This design was run with modified .lib files in place of the original ASAP7 PDK's. Gate delays, capacitances and power were changed (see the excerpt below), so these are not the results of the original ASAP7. The PDK's .lef, .gds and wire RC files are unchanged.

[config.mk]
export PLATFORM = asap7
export DESIGN_NAME = trap_unit
export DESIGN_NICKNAME = d
export VERILOG_FILES = /design/src/rtl/trap_unit.sv
export SDC_FILE = /design/constraint.sdc
export NUM_CORES = 1
export LEC_CHECK = 0
export ABC_AREA = 1
export BUFFER_PORTS_ARGS = -buffer_cell BUFx4_ASAP7_75t_R
export CAP_MARGIN = 20
export CORE_MARGIN = 1.2
export CORE_UTILIZATION = 60
export CORNER = TC
export CTS_BUF_LIST = BUFx8_ASAP7_75t_R
export CTS_CLUSTER_SIZE = 14
export DETAILED_ROUTE_END_ITERATION = 8
export HOLD_SLACK_MARGIN = 3.0
export PLACE_DENSITY_LB_ADDON = 0.12
export SYNTH_ARGS = -nofsm -noshare
export SYNTH_HDL_FRONTEND = slang
export SYNTH_SLANG_ARGS = --single-unit
export TC_NLDM_LIB_FILES = /design/modified/asap7sc7p5t_AO_RVT_TT_nldm_211120.lib /design/modified/asap7sc7p5t_INVBUF_RVT_TT_nldm_220122.lib /design/modified/asap7sc7p5t_OA_RVT_TT_nldm_211120.lib /design/modified/asap7sc7p5t_SIMPLE_RVT_TT_nldm_211120.lib /design/modified/asap7sc7p5t_SEQ_RVT_TT_nldm_220123.lib
[constraint.sdc]
# times in ps, capacitances in fF
create_clock -name clk -period 260 [get_ports clk]
set_input_delay 52 -clock clk [delete_from_list [all_inputs] [get_ports clk]]
set_output_delay 52 -clock clk [all_outputs]
set_load 1 [all_outputs]
[src/rtl/trap_unit.sv]
// ---------------------------------------------------------------------------
// trap_unit
//   Machine-mode trap/return sequencer. Once per visit of the core FSM to its
//   CONTROL stage it either takes a trap (fault, external or software
//   interrupt), executes an mret, or does nothing. Trap entry updates
//   mepc/mcause/mtval/mstatus and emits a one-cycle redirect to mtvec; mret
//   restores mstatus.MIE and redirects to mepc. Also holds the trap CSRs and
//   exports the interrupt-enable gates used by the core's interrupt sources.
//
// Ports
//   clk, reset_n         clock, asynchronous active-low reset
//   control_stage        CONTROL stage active (>=2 cycles per visit)
//   control_op           00 trap, 01 ext_int, 10 sw_int, 11 normal
//   fault_num            fault code for control_op 00
//   mret                 instruction is mret (only with control_op 11)
//   pc                   PC of the faulting/interrupted instruction
//   fault_addr           offending address for memory faults
//   instr                raw instruction word (mtval on illegal instruction)
//   csr_addr/wr_en/wdata CSR access port (writes apply at the clock edge)
//   csr_rdata            combinational CSR read, 0 for unmapped addresses
//   redirect_valid/pc    one-cycle fetch redirect; pc holds between pulses
//   ext_int_en           mstatus.MIE & mie.MEIE
//   sw_int_en            mstatus.MIE & mie.MSIE
// ---------------------------------------------------------------------------
module trap_unit #(
  parameter int unsigned     XLEN        = 32,
  parameter logic [XLEN-1:0] MTVEC_RESET = '0
) (
  input  logic            clk,
  input  logic            reset_n,
  input  logic            control_stage,
  input  logic [1:0]      control_op,
  input  logic [2:0]      fault_num,
  input  logic            mret,
  input  logic [XLEN-1:0] pc,
  input  logic [XLEN-1:0] fault_addr,
  input  logic [XLEN-1:0] instr,
  input  logic [11:0]     csr_addr,
  input  logic            csr_wr_en,
  input  logic [XLEN-1:0] csr_wdata,
  output logic [XLEN-1:0] csr_rdata,
  output logic            redirect_valid,
  output logic [XLEN-1:0] redirect_pc,
  output logic            ext_int_en,
  output logic            sw_int_en
);

  localparam logic [11:0] CSR_MSTATUS = 12'h300;
  localparam logic [11:0] CSR_MIE     = 12'h304;
  localparam logic [11:0] CSR_MTVEC   = 12'h305;
  localparam logic [11:0] CSR_MEPC    = 12'h341;
  localparam logic [11:0] CSR_MCAUSE  = 12'h342;
  localparam logic [11:0] CSR_MTVAL   = 12'h343;

  localparam logic [1:0] OP_TRAP   = 2'b00;
  localparam logic [1:0] OP_EXT    = 2'b01;
  localparam logic [1:0] OP_SW     = 2'b10;
  localparam logic [1:0] OP_NORMAL = 2'b11;

  localparam logic [XLEN-1:0] ALIGN_MASK = {{(XLEN-2){1'b1}}, 2'b00};
  localparam logic [XLEN-1:0] CAUSE_EXT  = {1'b1, {(XLEN-5){1'b0}}, 4'd11};
  localparam logic [XLEN-1:0] CAUSE_SW   = {1'b1, {(XLEN-5){1'b0}}, 4'd3};

  typedef enum logic [1:0] {
    IDLE,
    CAPTURE,
    COMMIT,
    DONE
  } state_t;

  state_t          state;
  logic            control_stage_q;

  logic [1:0]      op_q;
  logic [2:0]      fault_q;
  logic            mret_q;
  logic [XLEN-1:0] pc_q;
  logic [XLEN-1:0] addr_q;
  logic [XLEN-1:0] instr_q;

  logic            mstatus_mie;
  logic            mstatus_mpie;
  logic            mie_meie;
  logic            mie_msie;
  logic [XLEN-1:0] mtvec;
  logic [XLEN-1:0] mepc;
  logic [XLEN-1:0] mcause;
  logic [XLEN-1:0] mtval;

  logic            commit_trap;
  logic            commit_mret;
  logic [2:0]      fault_code;
  logic [XLEN-1:0] trap_cause;
  logic [XLEN-1:0] trap_val;

  // Visit sequencer. control_stage_q resets high so that a CONTROL stage
  // already in progress when reset is released is not mistaken for a new
  // visit. The redirect is decided on the CAPTURE->COMMIT edge from the same
  // values being latched, so the pulse lands in the COMMIT cycle.
  always_ff @(posedge clk or negedge reset_n) begin
    if (!reset_n) begin
      state           <= IDLE;
      control_stage_q <= 1'b1;
      op_q            <= OP_NORMAL;
      fault_q         <= 3'b000;
      mret_q          <= 1'b0;
      pc_q            <= '0;
      addr_q          <= '0;
      instr_q         <= '0;
      redirect_valid  <= 1'b0;
      redirect_pc     <= '0;
    end else begin
      control_stage_q <= control_stage;
      redirect_valid  <= 1'b0;
      case (state)
        IDLE: begin
          if (control_stage && !control_stage_q) begin
            state <= CAPTURE;
          end
        end
        CAPTURE: begin
          state   <= COMMIT;
          op_q    <= control_op;
          fault_q <= fault_num;
          mret_q  <= mret;
          pc_q    <= pc;
          addr_q  <= fault_addr;
          instr_q <= instr;
          if (control_op != OP_NORMAL) begin
            redirect_valid <= 1'b1;
            redirect_pc    <= mtvec;
          end else if (mret) begin
            redirect_valid <= 1'b1;
            redirect_pc    <= mepc;
          end
        end
        COMMIT: begin
          state <= DONE;
        end
        DONE: begin
          if (!control_stage) begin
            state <= IDLE;
          end
        end
        default: begin
          state <= IDLE;
        end
      endcase
    end
  end

  // Trap cause/value from the latched visit. Fault code 011 is folded into
  // illegal instruction (010), which also selects the instruction word as mtval.
  always_comb begin
    fault_code = (fault_q == 3'b011) ? 3'b010 : fault_q;
    case (op_q)
      OP_EXT:  trap_cause = CAUSE_EXT;
      OP_SW:   trap_cause = CAUSE_SW;
      default: trap_cause = {{(XLEN-3){1'b0}}, fault_code};
    endcase
    if (op_q != OP_TRAP) begin
      trap_val = '0;
    end else if (fault_code == 3'b010) begin
      trap_val = instr_q;
    end else begin
      trap_val = addr_q;
    end
  end

  assign commit_trap = (state == COMMIT) && (op_q != OP_NORMAL);
  assign commit_mret = (state == COMMIT) && (op_q == OP_NORMAL) && mret_q;

  // CSR storage. Software writes are applied first and the commit updates
  // afterwards, so the commit overrides a same-cycle write only for the
  // registers it actually touches.
  always_ff @(posedge clk or negedge reset_n) begin
    if (!reset_n) begin
      mstatus_mie  <= 1'b0;
      mstatus_mpie <= 1'b0;
      mie_meie     <= 1'b0;
      mie_msie     <= 1'b0;
      mtvec        <= MTVEC_RESET & ALIGN_MASK;
      mepc         <= '0;
      mcause       <= '0;
      mtval        <= '0;
    end else begin
      if (csr_wr_en) begin
        case (csr_addr)
          CSR_MSTATUS: begin
            mstatus_mie  <= csr_wdata[3];
            mstatus_mpie <= csr_wdata[7];
          end
          CSR_MIE: begin
            mie_msie <= csr_wdata[3];
            mie_meie <= csr_wdata[11];
          end
          CSR_MTVEC:  mtvec  <= csr_wdata & ALIGN_MASK;
          CSR_MEPC:   mepc   <= csr_wdata & ALIGN_MASK;
          CSR_MCAUSE: mcause <= csr_wdata;
          CSR_MTVAL:  mtval  <= csr_wdata;
          default: begin
          end
        endcase
      end
      if (commit_trap) begin
        mepc         <= pc_q & ALIGN_MASK;
        mcause       <= trap_cause;
        mtval        <= trap_val;
        mstatus_mpie <= mstatus_mie;
        mstatus_mie  <= 1'b0;
      end else if (commit_mret) begin
        mstatus_mie  <= mstatus_mpie;
        mstatus_mpie <= 1'b1;
      end
    end
  end

  // CSR read mux; only the implemented mstatus/mie bits read back as set.
  always_comb begin
    csr_rdata = '0;
    case (csr_addr)
      CSR_MSTATUS: begin
        csr_rdata[3] = mstatus_mie;
        csr_rdata[7] = mstatus_mpie;
      end
      CSR_MIE: begin
        csr_rdata[3]  = mie_msie;
        csr_rdata[11] = mie_meie;
      end
      CSR_MTVEC:  csr_rdata = mtvec;
      CSR_MEPC:   csr_rdata = mepc;
      CSR_MCAUSE: csr_rdata = mcause;
      CSR_MTVAL:  csr_rdata = mtval;
      default:    csr_rdata = '0;
    endcase
  end

  assign ext_int_en = mstatus_mie & mie_meie;
  assign sw_int_en  = mstatus_mie & mie_msie;

endmodule

[asap7_excerpts/config.mk]
# Excerpt of asap7/config.mk
# A value set with ?= is a default, which the design's own settings replace.
export DONT_USE_CELLS          = *x1p*_ASAP7* *xp*_ASAP7*
export DONT_USE_CELLS          += SDF* ICG*
export MIN_ROUTING_LAYER       ?= M2
export MIN_CLK_ROUTING_LAYER   ?= M4
export MAX_ROUTING_LAYER       ?= M7
[asap7_excerpts/tech.lef]
# Excerpt of asap7/lef/asap7_tech_1x_201209.lef
LAYER M1
  TYPE ROUTING ;
  DIRECTION VERTICAL ;
  PITCH 0.036 ;
  WIDTH 0.018 ;
END M1
LAYER M2
  TYPE ROUTING ;
  DIRECTION HORIZONTAL ;
  WIDTH 0.018 ;
  PITCH 0.045 0.036 ;
END M2
LAYER M3
  TYPE ROUTING ;
  DIRECTION VERTICAL ;
  PITCH 0.036 ;
  WIDTH 0.018 ;
END M3
LAYER M4
  TYPE ROUTING ;
  DIRECTION HORIZONTAL ;
  PITCH 0.048 ;
  WIDTH 0.024 ;
END M4
LAYER M5
  TYPE ROUTING ;
  DIRECTION VERTICAL ;
  PITCH 0.048 ;
  WIDTH 0.024 ;
END M5
LAYER M6
  TYPE ROUTING ;
  DIRECTION HORIZONTAL ;
  PITCH 0.064 ;
  WIDTH 0.032 ;
END M6
LAYER M7
  TYPE ROUTING ;
  DIRECTION VERTICAL ;
  PITCH 0.064 ;
  WIDTH 0.032 ;
  TYPE ROUTING ;
  DIRECTION VERTICAL ;
END M7
# Excerpt of asap7/lef/asap7sc7p5t_28_R_1x_220121a.lef
SITE asap7sc7p5t
  CLASS CORE ;
  SIZE 0.054 BY 0.270 ;
END asap7sc7p5t
[asap7_excerpts/setRC.tcl]
# Excerpt of asap7/setRC.tcl
# Resistance in kohm and capacitance in fF, per um of wire. Final timing uses extracted values instead.
set_layer_rc -layer M2 -resistance 4.62311E-02 -capacitance 1.84542E-01
set_layer_rc -layer M3 -resistance 3.63251E-02 -capacitance 1.53955E-01
set_layer_rc -layer M4 -resistance 2.03083E-02 -capacitance 1.89434E-01
set_layer_rc -layer M5 -resistance 1.93005E-02 -capacitance 1.71593E-01
set_layer_rc -layer M6 -resistance 1.18619E-02 -capacitance 1.76146E-01
set_layer_rc -layer M7 -resistance 1.25311E-02 -capacitance 1.47030E-01
set_wire_rc -signal -resistance 3.23151E-02 -capacitance 1.73323E-01
set_wire_rc -clock -resistance 5.13971E-02 -capacitance 1.44549E-01
[asap7_excerpts/modified/cells.lib]
/* modified .lib: these are not the original PDK's values */
/* Excerpt of the modified library that the flow read. Cells: for some kinds of gate, the type with
   the most instances after synthesis of the first run. Some cells of the worst setup path after
   synthesis of the first run are included. Some of that path's arcs have their delay table, with
   only the index points near the path's slews and loads. Where several tables fit an arc's edges,
   the slowest sets its delay; tables that set no delay on this path are left out. The other tables
   are samples, cut to their first index points. All files have the units and conditions of the
   first. Other cells, attributes and tables are omitted. */
/* /design/modified/asap7sc7p5t_AO_RVT_TT_nldm_211120.lib (modified) */
library (asap7sc7p5t_AO_RVT_TT_nldm_211120) {
  delay_model : table_lookup;
  capacitive_load_unit (1,ff);
  leakage_power_unit : "1pW";
  time_unit : "1ps";
  voltage_unit : "1V";
  nom_voltage : 0.7;
  lu_table_template (delay_template_7x7_x1) {
    variable_1 : input_net_transition;
    variable_2 : total_output_net_capacitance;
  }
  cell (AO21x1_ASAP7_75t_R) {
    area : 0.08748;
    leakage_power () {
      value : 92.2131;
    }
    pin (Y) {
      direction : output;
      function : "(A1 * A2) + (B)";
      max_capacitance : 46.08;
      timing () {
        related_pin : "A1";
        timing_sense : positive_unate;
        timing_type : combinational;
        cell_rise (delay_template_7x7_x1) {
          index_1 ("5, 10");
          index_2 ("0.72, 1.44, 2.88");
          values ( \
            "16.8285, 20.1315, 26.1334", \
            "17.9467, 21.2481, 27.2445" \
          );
        }
      }
    }
    pin (A1) {
      direction : input;
      capacitance : 0.405898;
      rise_capacitance : 0.405898;
      fall_capacitance : 0.39966;
    }
    pin (A2) {
      direction : input;
      capacitance : 0.416115;
      rise_capacitance : 0.416115;
      fall_capacitance : 0.415815;
    }
    pin (B) {
      direction : input;
      capacitance : 0.416638;
      rise_capacitance : 0.412092;
      fall_capacitance : 0.416638;
    }
  }
}
/* /design/modified/asap7sc7p5t_INVBUF_RVT_TT_nldm_220122.lib (modified) */
library (asap7sc7p5t_INVBUF_RVT_TT_nldm_211120) {
  lu_table_template (delay_template_7x7_x1) {
    variable_1 : input_net_transition;
    variable_2 : total_output_net_capacitance;
  }
  cell (BUFx2_ASAP7_75t_R) {
    area : 0.0729;
    leakage_power () {
      value : 79.1271;
    }
    pin (Y) {
      direction : output;
      function : "A";
      max_capacitance : 92.16;
    }
    pin (A) {
      direction : input;
      capacitance : 0.486194;
      rise_capacitance : 0.486194;
      fall_capacitance : 0.486149;
    }
  }
  cell (BUFx3_ASAP7_75t_R) {
    area : 0.08748;
    pin (Y) {
      direction : output;
      function : "A";
      max_capacitance : 92.16;
      timing () {
        related_pin : "A";
        timing_sense : positive_unate;
        timing_type : combinational;
        cell_rise (delay_template_7x7_x1) {
          index_1 ("10, 20, 40");
          index_2 ("5.76, 11.52");
          values ( \
            "15.182, 20.2282", \
            "17.255, 22.2472", \
            "20.6909, 25.7459" \
          );
        }
      }
    }
    pin (A) {
      direction : input;
      capacitance : 0.572927;
      rise_capacitance : 0.572927;
      fall_capacitance : 0.572905;
    }
  }
  cell (INVx1_ASAP7_75t_R) {
    area : 0.04374;
    leakage_power () {
      value : 40.927;
    }
    pin (Y) {
      direction : output;
      function : "!A";
      max_capacitance : 46.08;
      timing () {
        related_pin : "A";
        timing_sense : negative_unate;
        timing_type : combinational;
        cell_rise (delay_template_7x7_x1) {
          index_1 ("5, 10");
          index_2 ("0.72, 1.44, 2.88");
          values ( \
            "4.62779, 6.59364, 10.4356", \
            "5.82857, 7.78265, 11.5996" \
          );
        }
      }
    }
    pin (A) {
      direction : input;
      capacitance : 0.638526;
      rise_capacitance : 0.638526;
      fall_capacitance : 0.638236;
    }
  }
}
/* /design/modified/asap7sc7p5t_OA_RVT_TT_nldm_211120.lib (modified) */
library (asap7sc7p5t_OA_RVT_TT_nldm_211120) {
  lu_table_template (delay_template_7x7_x1) {
    variable_1 : input_net_transition;
    variable_2 : total_output_net_capacitance;
  }
  power_lut_template (power_template_7x7_x1) {
    variable_1 : input_transition_time;
    variable_2 : total_output_net_capacitance;
  }
  cell (OAI21x1_ASAP7_75t_R) {
    area : 0.11664;
    leakage_power () {
      value : 128.878;
    }
    pin (Y) {
      direction : output;
      function : "(!A1 * !A2) + (!B)";
      max_capacitance : 46.08;
      internal_power () {
        related_pin : "B";
        when : "(!A1 * A2)";
        rise_power (power_template_7x7_x1) {
          index_1 ("5, 10, 20");
          index_2 ("0.72, 1.44");
          values ( \
            "0.272013, 0.274934", \
            "0.26409, 0.269381", \
            "0.260646, 0.262193" \
          );
        }
      }
    }
    pin (A1) {
      direction : input;
      capacitance : 0.8343;
      rise_capacitance : 0.8343;
      fall_capacitance : 0.822788;
    }
    pin (A2) {
      direction : input;
      capacitance : 0.714373;
      rise_capacitance : 0.714373;
      fall_capacitance : 0.714317;
    }
    pin (B) {
      direction : input;
      capacitance : 0.938018;
      rise_capacitance : 0.936413;
      fall_capacitance : 0.938018;
    }
  }
  cell (OAI22x1_ASAP7_75t_R) {
    area : 0.1458;
    pin (Y) {
      direction : output;
      function : "(!A1 * !A2) + (!B1 * !B2)";
      max_capacitance : 46.08;
      timing () {
        related_pin : "A1";
        timing_sense : negative_unate;
        timing_type : combinational;
        when : "(!A2 * B1 * !B2)";
        cell_fall (delay_template_7x7_x1) {
          index_1 ("10, 20");
          index_2 ("0.72, 1.44, 2.88");
          values ( \
            "7.78262, 9.2767, 12.3464", \
            "9.97646, 11.6556, 14.6953" \
          );
        }
      }
    }
    pin (A1) {
      direction : input;
      capacitance : 0.802703;
      rise_capacitance : 0.790665;
      fall_capacitance : 0.802703;
    }
    pin (A2) {
      direction : input;
      capacitance : 0.90615;
      rise_capacitance : 0.90615;
      fall_capacitance : 0.904718;
    }
    pin (B1) {
      direction : input;
      capacitance : 0.734061;
      rise_capacitance : 0.732802;
      fall_capacitance : 0.734061;
    }
    pin (B2) {
      direction : input;
      capacitance : 0.841343;
      rise_capacitance : 0.841343;
      fall_capacitance : 0.829725;
    }
  }
}
/* /design/modified/asap7sc7p5t_SIMPLE_RVT_TT_nldm_211120.lib (modified) */
library (asap7sc7p5t_SIMPLE_RVT_TT_nldm_211120) {
  lu_table_template (delay_template_7x7_x1) {
    variable_1 : input_net_transition;
    variable_2 : total_output_net_capacitance;
  }
  power_lut_template (power_template_7x7_x1) {
    variable_1 : input_transition_time;
    variable_2 : total_output_net_capacitance;
  }
  cell (AND2x2_ASAP7_75t_R) {
    area : 0.08748;
    leakage_power () {
      value : 152.782;
    }
    pin (Y) {
      direction : output;
      function : "(A * B)";
      max_capacitance : 92.16;
      timing () {
        related_pin : "A";
        timing_sense : positive_unate;
        timing_type : combinational;
        cell_rise (delay_template_7x7_x1) {
          index_1 ("5, 10");
          index_2 ("1.44, 2.88, 5.76");
          values ( \
            "21.1913, 25.099, 31.8882", \
            "22.5123, 26.4082, 33.2235" \
          );
        }
      }
    }
    pin (A) {
      direction : input;
      capacitance : 0.45916;
      rise_capacitance : 0.45916;
      fall_capacitance : 0.446598;
    }
    pin (B) {
      direction : input;
      capacitance : 0.500006;
      rise_capacitance : 0.499724;
      fall_capacitance : 0.500006;
    }
  }
  cell (NAND2x1_ASAP7_75t_R) {
    area : 0.08748;
    leakage_power () {
      value : 74.8131;
    }
    pin (Y) {
      direction : output;
      function : "(!A) + (!B)";
      max_capacitance : 46.08;
      timing () {
        related_pin : "B";
        timing_sense : negative_unate;
        timing_type : combinational;
        cell_fall (delay_template_7x7_x1) {
          index_1 ("10, 20, 40");
          index_2 ("0.72, 1.44");
          values ( \
            "9.12098, 11.5074", \
            "11.4417, 14.6819", \
            "14.4521, 18.9271" \
          );
        }
      }
      internal_power () {
        related_pin : "B";
        rise_power (power_template_7x7_x1) {
          index_1 ("5, 10, 20");
          index_2 ("0.72, 1.44, 2.88");
          values ( \
            "0.174506, 0.181447, 0.18707", \
            "0.16764, 0.173079, 0.17937", \
            "0.160849, 0.164987, 0.171256" \
          );
        }
      }
    }
    pin (A) {
      direction : input;
      capacitance : 0.901067;
      rise_capacitance : 0.901067;
      fall_capacitance : 0.868114;
    }
    pin (B) {
      direction : input;
      capacitance : 0.901201;
      rise_capacitance : 0.899847;
      fall_capacitance : 0.901201;
    }
  }
  cell (NAND2x2_ASAP7_75t_R) {
    area : 0.1458;
    pin (Y) {
      direction : output;
      function : "(!A) + (!B)";
      max_capacitance : 92.16;
      timing () {
        related_pin : "B";
        timing_sense : negative_unate;
        timing_type : combinational;
        cell_rise (delay_template_7x7_x1) {
          index_1 ("20, 40, 80");
          index_2 ("1.44, 2.88, 5.76");
          values ( \
            "15.0649, 18.9496, 25.5376", \
            "20.1435, 25.364, 33.692", \
            "27.3589, 34.6055, 45.8186" \
          );
        }
      }
    }
    pin (A) {
      direction : input;
      capacitance : 1.74907;
      rise_capacitance : 1.74907;
      fall_capacitance : 1.68126;
    }
    pin (B) {
      direction : input;
      capacitance : 1.85596;
      rise_capacitance : 1.85471;
      fall_capacitance : 1.85596;
    }
  }
  cell (NOR2x1_ASAP7_75t_R) {
    area : 0.08748;
    leakage_power () {
      value : 50.8789;
    }
    pin (Y) {
      direction : output;
      function : "(!A * !B)";
      max_capacitance : 46.08;
      timing () {
        related_pin : "B";
        timing_sense : negative_unate;
        timing_type : combinational;
        cell_fall (delay_template_7x7_x1) {
          index_1 ("5, 10");
          index_2 ("1.44, 2.88");
          values ( \
            "11.424, 16.9118", \
            "13.273, 18.9115" \
          );
        }
      }
    }
    pin (A) {
      direction : input;
      capacitance : 0.901224;
      rise_capacitance : 0.867369;
      fall_capacitance : 0.901224;
    }
    pin (B) {
      direction : input;
      capacitance : 0.915462;
      rise_capacitance : 0.915462;
      fall_capacitance : 0.913239;
    }
  }
  cell (OR2x2_ASAP7_75t_R) {
    area : 0.08748;
    leakage_power () {
      value : 126.156;
    }
    pin (Y) {
      direction : output;
      function : "(A) + (B)";
      max_capacitance : 92.16;
      timing () {
        related_pin : "A";
        timing_sense : positive_unate;
        timing_type : combinational;
        cell_rise (delay_template_7x7_x1) {
          index_1 ("5, 10, 20");
          index_2 ("1.44, 2.88");
          values ( \
            "21.6805, 25.6338", \
            "23.7478, 27.7197", \
            "27.6936, 31.6143" \
          );
        }
      }
    }
    pin (A) {
      direction : input;
      capacitance : 0.471247;
      rise_capacitance : 0.460776;
      fall_capacitance : 0.471247;
    }
    pin (B) {
      direction : input;
      capacitance : 0.484311;
      rise_capacitance : 0.484311;
      fall_capacitance : 0.48319;
    }
  }
  cell (TIEHIx1_ASAP7_75t_R) {
    area : 0.04374;
    leakage_power () {
      value : 0.832991;
    }
    pin (H) {
      direction : output;
      function : "1";
    }
  }
}
/* /design/modified/asap7sc7p5t_SEQ_RVT_TT_nldm_220123.lib (modified) */
library (asap7sc7p5t_SEQ_RVT_TT_nldm_220123) {
  lu_table_template (delay_template_7x7) {
    variable_1 : input_net_transition;
    variable_2 : total_output_net_capacitance;
  }
  power_lut_template (passive_power_template_7x1) {
    variable_1 : input_transition_time;
  }
  cell (DFFASRHQNx1_ASAP7_75t_R) {
    area : 0.37908;
    leakage_power () {
      value : 311.639;
    }
    pin (QN) {
      direction : output;
      function : "IQN";
      max_capacitance : 46.08;
      timing () {
        related_pin : "CLK";
        timing_sense : non_unate;
        timing_type : rising_edge;
        cell_rise (delay_template_7x7) {
          index_1 ("5, 10");
          index_2 ("0.72, 1.44");
          values ( \
            "57.4403, 63.2493", \
            "59.372, 65.1791" \
          );
        }
      }
    }
    pin (CLK) {
      direction : input;
      capacitance : 0.347174;
      rise_capacitance : 0.347174;
      fall_capacitance : 0.345822;
      internal_power () {
        when : "(!D * !RESETN * !SETN * !QN)";
        rise_power (passive_power_template_7x1) {
          index_1 ("5, 10, 20");
          values ( \
            "0.333767, 0.330135, 0.324035" \
          );
        }
      }
    }
    pin (D) {
      direction : input;
      capacitance : 0.421259;
      rise_capacitance : 0.421259;
      fall_capacitance : 0.419066;
    }
    pin (RESETN) {
      direction : input;
      capacitance : 0.554842;
      rise_capacitance : 0.554842;
      fall_capacitance : 0.552993;
    }
    pin (SETN) {
      direction : input;
      capacitance : 0.809588;
      rise_capacitance : 0.80793;
      fall_capacitance : 0.809588;
    }
    ff (IQN,IQNN) {
      clear : "!SETN";
      clocked_on : "CLK";
      next_state : "!D";
      preset : "!RESETN";
    }
  }
}
# results with the modified .lib
# --- Use of the excerpt's cells after synthesis of the first run ---
synth_cell_usage:
  columns: ["cell", "count", "area_um2"]
  rows:
  - ["INVx1", 272, 11.897]
  - ["DFFASRHQNx1", 262, 99.319]
  - ["BUFx2", 217, 15.819]
  - ["NAND2x1", 212, 18.546]
  - ["OAI21x1", 205, 23.911]
  - ["AO21x1", 105, 9.185]
  - ["OAI22x1", 63, 9.185]
  - ["NOR2x1", 23, 2.012]
  - ["NAND2x2", 15, 2.187]
  - ["BUFx3", 13, 1.137]
  - ["AND2x2", 3, 0.262]
  - ["OR2x2", 2, 0.175]
  - ["TIEHIx1", 1, 0.044]
  - ["other types (12)", 234, 26.871]
  - ["total", 1627, 220.552]

# --- Slew, load and delay along the worst setup path after synthesis of the first run ---
# Ideal clock, no wire load.
synth_launch:
  path_kind: "input to output"
  input_arrival_ps: 52.0
synth_arcs:
  columns: ["cell", "pins", "edge_in_out", "input_transition_ps", "load_cap_fF", "cell_delay_ps"]
  rows:
  - ["INVx1", "A->Y", "fall->rise", 0.0, 0.92, 4.0]
  - ["NOR2x1", "B->Y", "rise->fall", 6.4, 1.86, 13.5]
  - ["NAND2x2", "B->Y", "fall->rise", 20.1, 2.31, 17.4]
  - ["NOR2x2", "A->Y", "rise->fall", 22.0, 3.54, 20.8]
  - ["NAND2x2", "B->Y", "fall->rise", 22.8, 3.97, 22.4]
  - ["BUFx3", "A->Y", "rise->rise", 27.3, 8.36, 20.8]
  - ["OAI22x1", "A1->Y", "rise->fall", 18.4, 0.91, 10.1]
  - ["NOR2x1", "B->Y", "fall->rise", 13.2, 0.90, 13.0]
  - ["NAND2x1", "B->Y", "rise->fall", 15.9, 1.00, 11.6]
synth_capture:
  t_arrival_ps: 185.7
  required_ps: 208.0
  path_slack_ps: 22.3

# results with the modified .lib
==> impl_metrics.toml, run 1 <==
[run_status]
outcome = "finished, violations left"
failed_checks = "setup timing"

[worst_setup_path]
path_max_fanout = 8
worst_setup_path_start_kind = "primary input"
crit_family = "buffers and inverters"
critPathKind = "primary input to output pin"
cp_cell_sequence = "BUFx12f > NAND2x2 > INVx1 > NAND2x1 > NOR2x2 > BUFx6f > NAND2x2 > BUFx6f > BUFx12f > OAI22x1 > INVx1 > NAND2x1 > BUFx5"
slowest_stage = "NOR2x2"
max_stage_delay_ps = 20
worstPathRequired_ps = 208
end_kind = "output pin"
arrival_ps = 214
crit_buf_inv = 7

[global_routing]
grt_pass1_wl_um = 7250
grt_start_max_net_pins = 70
grt_usage = 0.122
grt_pass1_vias = 13538
gr-total-overflow = 0

[finish]
drive_above_1_share = 0.298
final_cell_mix = "284 x INVx1, 262 x DFFASRHQNx1, 262 x TIEHIx1"
finalNonFillerCells = 2153
num-nets-final = 2144
fill_cells = 1888
fin_util = 0.716
area_delta_synth_final_pct = 17.3
multi_input_area_um2 = 88.4
diodes = 0
seqCellArea_um2 = 99.3
layout_commonest_cell = "INVx1"

[floorplan]
pin_count = 217
die_h_um = 21.6
fp.coreArea_um2 = 361
die_area_um2 = 465
start_util = 0.610
placementRows = 70
dieWidth_um = 21.6

[timing]
tightest_slew_ps = 113
fin_skew_ps = 2.83
min_period_ps = 265
setup_violations = 18
slew_viol_final = 0
rsz0062_at_grt = "yes"
fmax_mhz = 3770
fin_tns_setup_ps = -34.3
fin_crit_sh = 1.02
worst_slack_ps = -5.50
finalHoldViolCount = 0
relSlewSlack = 0.647

[power_and_ir_drop]
vdd_drop_max_v = 0.00786
p_per_area_nw_per_um2 = 22300
p_total_mw = 5.77
cellLeakagePower_nw = 167

[synth]
synth_warnings = 1
synthesis.area_um2 = 221
synth_compound_area_frac = 0.284
synth_comb_area_leader = "compound AO/OA/AOI/OAI gates"
synthTopCellsByArea = "DFFASRHQNx1 45%, OAI21x1 11%, NAND2x1 8.4%"
yosys.area.top_type = "DFFASRHQNx1"
synthSimpleGateAreaFrac = 0.113
synth.avg_cell_area_um2 = 0.136
synthXorXnorAreaFrac = 0
ys_ff_latch = 262
synth.distinct_cells = 25
syn_inst = 1627
ys_seq_area_frac = 0.450
synth_top_area_frac = 0.450
synthAdderAreaFrac = 0

[placed_design]
io_buffers = 212
dp_slack_ps = -17.9
hpwl_um = 3530
gp_congestion = 0.572
place_inst = 2079

[clock_network]
root_buffer = "BUFx8"
cts.clk_slew.worst_paths_ps = 10
cts_buffers = 30
cts_sinks = 262
tritoncts = "done"
clockBufferDepth = 3
clock_latency_ps = 52
cts.htree.levels = 1

[drt]
routedWlPerCell_um = 2.18
drc = 0
wl_m4_um = 611
via_per_inst = 7.00
wl_m2_um = 1740
drtAntennaViolNets = 0
dr.pass1.iters = 4
wl_m3_um = 2150
route.vias.total = 15072
wl_um = 4700
first_iter_violations = 352

[worst_hold_path]
holdCritPathClass = "primary input to flip-flop"

[run]
timing.max_cap.violations = 0
## where the power goes
part / internal (mW) / switching, mW / total, mW
logic: 1.14 / 1.13 / 2.28
registers: 2.37 / 0.353 / 2.72
clock network: 0.421 / 0.347 / 0.768
total: 3.94 / 1.83 / 5.77
## logic make-up after synthesis
| logic type | after synthesis |
|---|---|
| other | 2 |
| buffers and inverters | 534 |
| DFF | 262 |
| and+or+nand+nor | 265 |
| AOI/OAI and AO/OA | 564 |
## metrics by stage
stage                     hold WS (ps)  cell area, µm²
after floorplan                   22.1             232
after global placement            46.8             247
after detailed placement          46.9             247
after CTS                         7.91             259
after global routing              6.55             259
final                             9.87             259
## area by class of cell
class                   count  share of cell area
flip-flops and latches    262               0.384
multi-input cells         829               0.342
repair buffers            332               0.142
inverters                 275              0.0473
tie cells                 264              0.0446
clock buffers              31              0.0210
well taps                 140              0.0158
clock inverters            20             0.00355
## tightest hold or removal path: stages
cell,delay (ps)
BUFx4,14
INVx1,5
OAI21x1,5
## sequential cells by signal, indices dropped and copies added, names as in the netlist
signal	cells
addr_q	32
control_stage_q	1
fault_q	3
instr_q	32
mcause	32
mepc	30
mie_meie	1
mie_msie	1
mret_q	1
mstatus_mie	1
mstatus_mpie	1
mtval	32
mtvec	30
op_q	2
pc_q	30
redirect_pc	30
redirect_valid	1
state	2
## path summary, 6_finish.rpt
kind	cells after the start	end	slack (ps)	startpoint
setup / recovery	13	csr_rdata[15]	-5	csr_addr[8]
hold / removal	3	mtvec[5]	10	csr_wdata[5]
setup reg to reg	9	mcause[14]	8	state[0]
hold reg to reg	1	mcause[15]	57	mcause[15]
max in group asynchronous	3	mtval[25]	175	reset_n
min in group asynchronous	2	mtval[31]	13	reset_n
## cells in the mapped netlist
cell / number
INVx1: 272
OAI22x1: 63
AO21x1: 105
BUFx12f: 3
NOR2x1: 23
NAND2x2: 15
NOR2x2: 2
BUFx3: 13
OAI21x1: 205
OA21x2: 128
BUFx6f: 26
NAND3x2: 2
TIEHIx1: 1
OA211x2: 62
INVx2: 3
TIELOx1: 1
NAND2x1: 212
NAND3x1: 3
AND3x1: 2
DFFASRHQNx1: 262
AO221x1: 1
OR4x1: 1
BUFx2: 217
OR2x2: 2
AND2x2: 3
## metal layers
| metal | GRT usage | vias to the layer above | share of wire |
|---|---|---|---|
| M1 | - | 5528 | - |
| M6 | 0 | 2 | 0 |
| M7 | 0 | - | 0 |
| M2 | 0.313 | 8275 | 0.37 |
| M3 | 0.227 | 1093 | 0.46 |
| M4 | 0.0322 | 170 | 0.13 |
| M5 | 0.0294 | 4 | 0.042 |
## what timing repair did
action                                 in CTS  in global routing
endpoints found under the hold margin       4                  0
setup buffers                              16                  1
gates resized for setup                    83                  6
hold buffers                                3                  0
setup endpoints to repair                  32                 32
pin swaps                                  41                 20
cloned                                      5                  0
Note: power is estimated with default switching activity, not from simulation.
==> run 2: changes to the inputs <==
--- a/config.mk
+++ b/config.mk
@@ -5,11 +5,10 @@
 export SDC_FILE = /design/constraint.sdc
 export NUM_CORES = 1
 export LEC_CHECK = 0
-export ABC_AREA = 1
 export BUFFER_PORTS_ARGS = -buffer_cell BUFx4_ASAP7_75t_R
 export CAP_MARGIN = 20
 export CORE_MARGIN = 1.2
-export CORE_UTILIZATION = 60
+export CORE_UTILIZATION = 61
 export CORNER = TC
 export CTS_BUF_LIST = BUFx8_ASAP7_75t_R
 export CTS_CLUSTER_SIZE = 14
# results with the modified .lib
==> impl_metrics.toml, run 2 <==
[placed_design]
dp_slack_ps = -36.2
hpwl_um = 3940
io_buffers = 212
gp_congestion = 0.585

[synth]
yosys.area.top_type = "DFFASRHQNx1"
synthesis.area_um2 = 231
ys_seq_area_frac = 0.430
yosysMostFrequentCell = "BUFx2"
synth_top_area_frac = 0.430
ys_ff_latch = 262
yosys_most_used_dff = "DFFASRHQNx1"
synthTopCellsByCount = "333 x BUFx2, 288 x AO21x1, 262 x DFFASRHQNx1"
synth_warnings = 1
synthTopCellsByArea = "DFFASRHQNx1 43%, AO21x1 11%, BUFx2 11%"
syn_inst = 1747
synth.avg_cell_area_um2 = 0.132
synth.distinct_cells = 35
synthArstFlopShare = 1.00

[finish]
drive_above_1_share = 0.284
area_delta_synth_final_pct = 11.5
diodes = 0
fin_util = 0.692
layout_commonest_cell = "AO21x1"
final_cell_mix = "288 x AO21x1, 262 x DFFASRHQNx1, 262 x TIEHIx1"
num-nets-final = 2135

[worst_hold_path]
min_from = "control_stage"
holdCritPathClass = "primary input to flip-flop"
min_path_cells = 2
min_to = "control_stage_q"

[global_routing]
grt_usage = 0.130
gr-total-overflow = 0
grt_start_max_net_pins = 64
grt_pass1_wl_um = 8120
grt_pass1_vias = 14512

[worst_setup_path]
worstPathRequired_ps = 208
crit_family = "simple AND/OR/NAND/NOR gates"
crit_cells = 9
worst_r2r_path_depth = 6
end_kind = "output pin"
rr_endpoint = "pc_q[29]"
cp_cell_sequence = "BUFx12f > AND2x4 > AND4x2 > AND4x2 > BUFx6f > BUFx3 > BUFx6f > AO221x1 > BUFx4f"
max_stage_delay_ps = 43
critPathKind = "primary input to output pin"
crit_buf_inv = 5
worst_setup_path_start_kind = "primary input"
r2r_start = "state[0]"
arrival_ps = 244
r2r_slack_ps = 8
slowest_stage = "AND4x2"
path_max_fanout = 6

[floorplan]
placementRows = 71
die_area_um2 = 477
start_util = 0.621
fp.coreArea_um2 = 372
dieWidth_um = 21.9
pin_count = 217
die_h_um = 21.9

[clock_network]
cts_sinks = 262
clockBufferDepth = 3
cts_buffers = 31
root_buffer = "BUFx8"
tritoncts = "done"
clock_latency_ps = 52
cts.htree.levels = 1
cts.clk_slew.worst_paths_ps = 9

[timing]
relSlewSlack = 0.593
rsz0062_at_grt = "yes"
worst_slack_ps = -35.9
finalHoldViolCount = 0
fmax_mhz = 3380
slew_viol_final = 0
setup_violations = 32
min_period_ps = 296
fin_skew_ps = 3.72
fin_crit_sh = 1.14
tightest_slew_ps = 130

[power_and_ir_drop]
vdd_drop_max_v = 0.00764
p_per_area_nw_per_um2 = 21700
cellLeakagePower_nw = 158

[drt]
dr.pass1.iters = 4
route.vias.total = 16878
wl_um = 5300
drtAntennaViolNets = 0
first_iter_violations = 602
drc = 0
routedWlPerCell_um = 2.47
via_per_inst = 7.85

[run]
timing.max_cap.violations = 0

[run_status]
failed_checks = "setup timing"
outcome = "finished, violations left"
[run 2: what timing repair did]
item | in CTS | in global routing
cloned | 3 | 1
pin swaps | 24 | 24
hold buffers | 2 | 1
endpoints found under the hold margin | 9 | 2
resized for setup | 59 | 8
setup buffers | 6 | 6
endpoints found under the setup margin | 32 | 32
[run 2: logic make-up (layout without fill, tap and decap cells)]
| group | count (synthesis) | count (layout) | synth area share |
|---|---|---|---|
| AOI/OAI and AO/OA | 589 | 589 | 0.269 |
| buffers and inverters | 577 | 576 | 0.169 |
| and+or+nand+nor | 317 | 317 | 0.131 |
| DFF | 262 | 262 | 0.430 |
| other | 2 | 264 | 0.000379 |
[run 2: worst register-to-register path, stage delays in order (launching register included)]
cell and delay [ps]:
DFFASRHQNx1 64, INVx1 18, AND2x2 32, BUFx6f 15, BUFx6f 41, NOR2x1 40, AO21x1 19
[run 2: worst max path at each step]
stage	from	to	slack [ps]
6_report	csr_addr[9]	csr_rdata[15]	-36
5_1_grt	csr_addr[9]	csr_rdata[13]	-37
4_1_cts	mstatus_mie	csr_rdata[3]	-31
3_5_place_dp	csr_addr[9]	csr_rdata[23]	-36
3_3_place_gp	csr_addr[9]	csr_rdata[24]	-37
2_1_floorplan	csr_addr[9]	csr_rdata[27]	-1
[run 2: report_power, final]
part / switching, mW / total [mW] / internal [mW]
Combinational: 1.01 / 2.35 / 1.34
Clock: 0.361 / 0.786 / 0.425
Sequential: 0.285 / 2.45 / 2.17
[run 2: per-layer routing]
layer	routed length, µm	part of all wire	global-route usage
M2	1920	0.36	0.349
M3	2300	0.43	0.228
M4	931	0.18	0.0434
M5	153	0.029	0.0250
M6	0	0	0
M7	0	0	0
[run 2: cell type report]
cell class              instances  area, µm²
clock inverters                25       1.21
flip-flops and latches        262       99.3
well taps                     142       4.14
multi-input cells             906       92.7
tie cells                     264       11.5
repair buffers                323       34.4
fillers                      1997        114
inverters                     197       8.62
clock buffers                  31       5.42
[run 2: metrics by stage]
| step | setup TNS [ps] | hold WS, ps | total power [mW] | std cells | area [µm²] |
|---|---|---|---|---|---|
| 3_3_place_gp | -1636 | 56.5 | 4.76 | 2078 | 248 |
| 5_1_grt | -990 | 8.31 | 5.77 | 2150 | 257 |
| 2_1_floorplan | -21.0 | 22.1 | 4.74 | 2009 | 243 |
| 3_5_place_dp | -1634 | 56.6 | 4.79 | 2078 | 248 |
| 4_1_cts | -797 | 7.52 | 5.58 | 2145 | 257 |
| 6_report | -944 | 11.7 | 5.59 | 2150 | 257 |
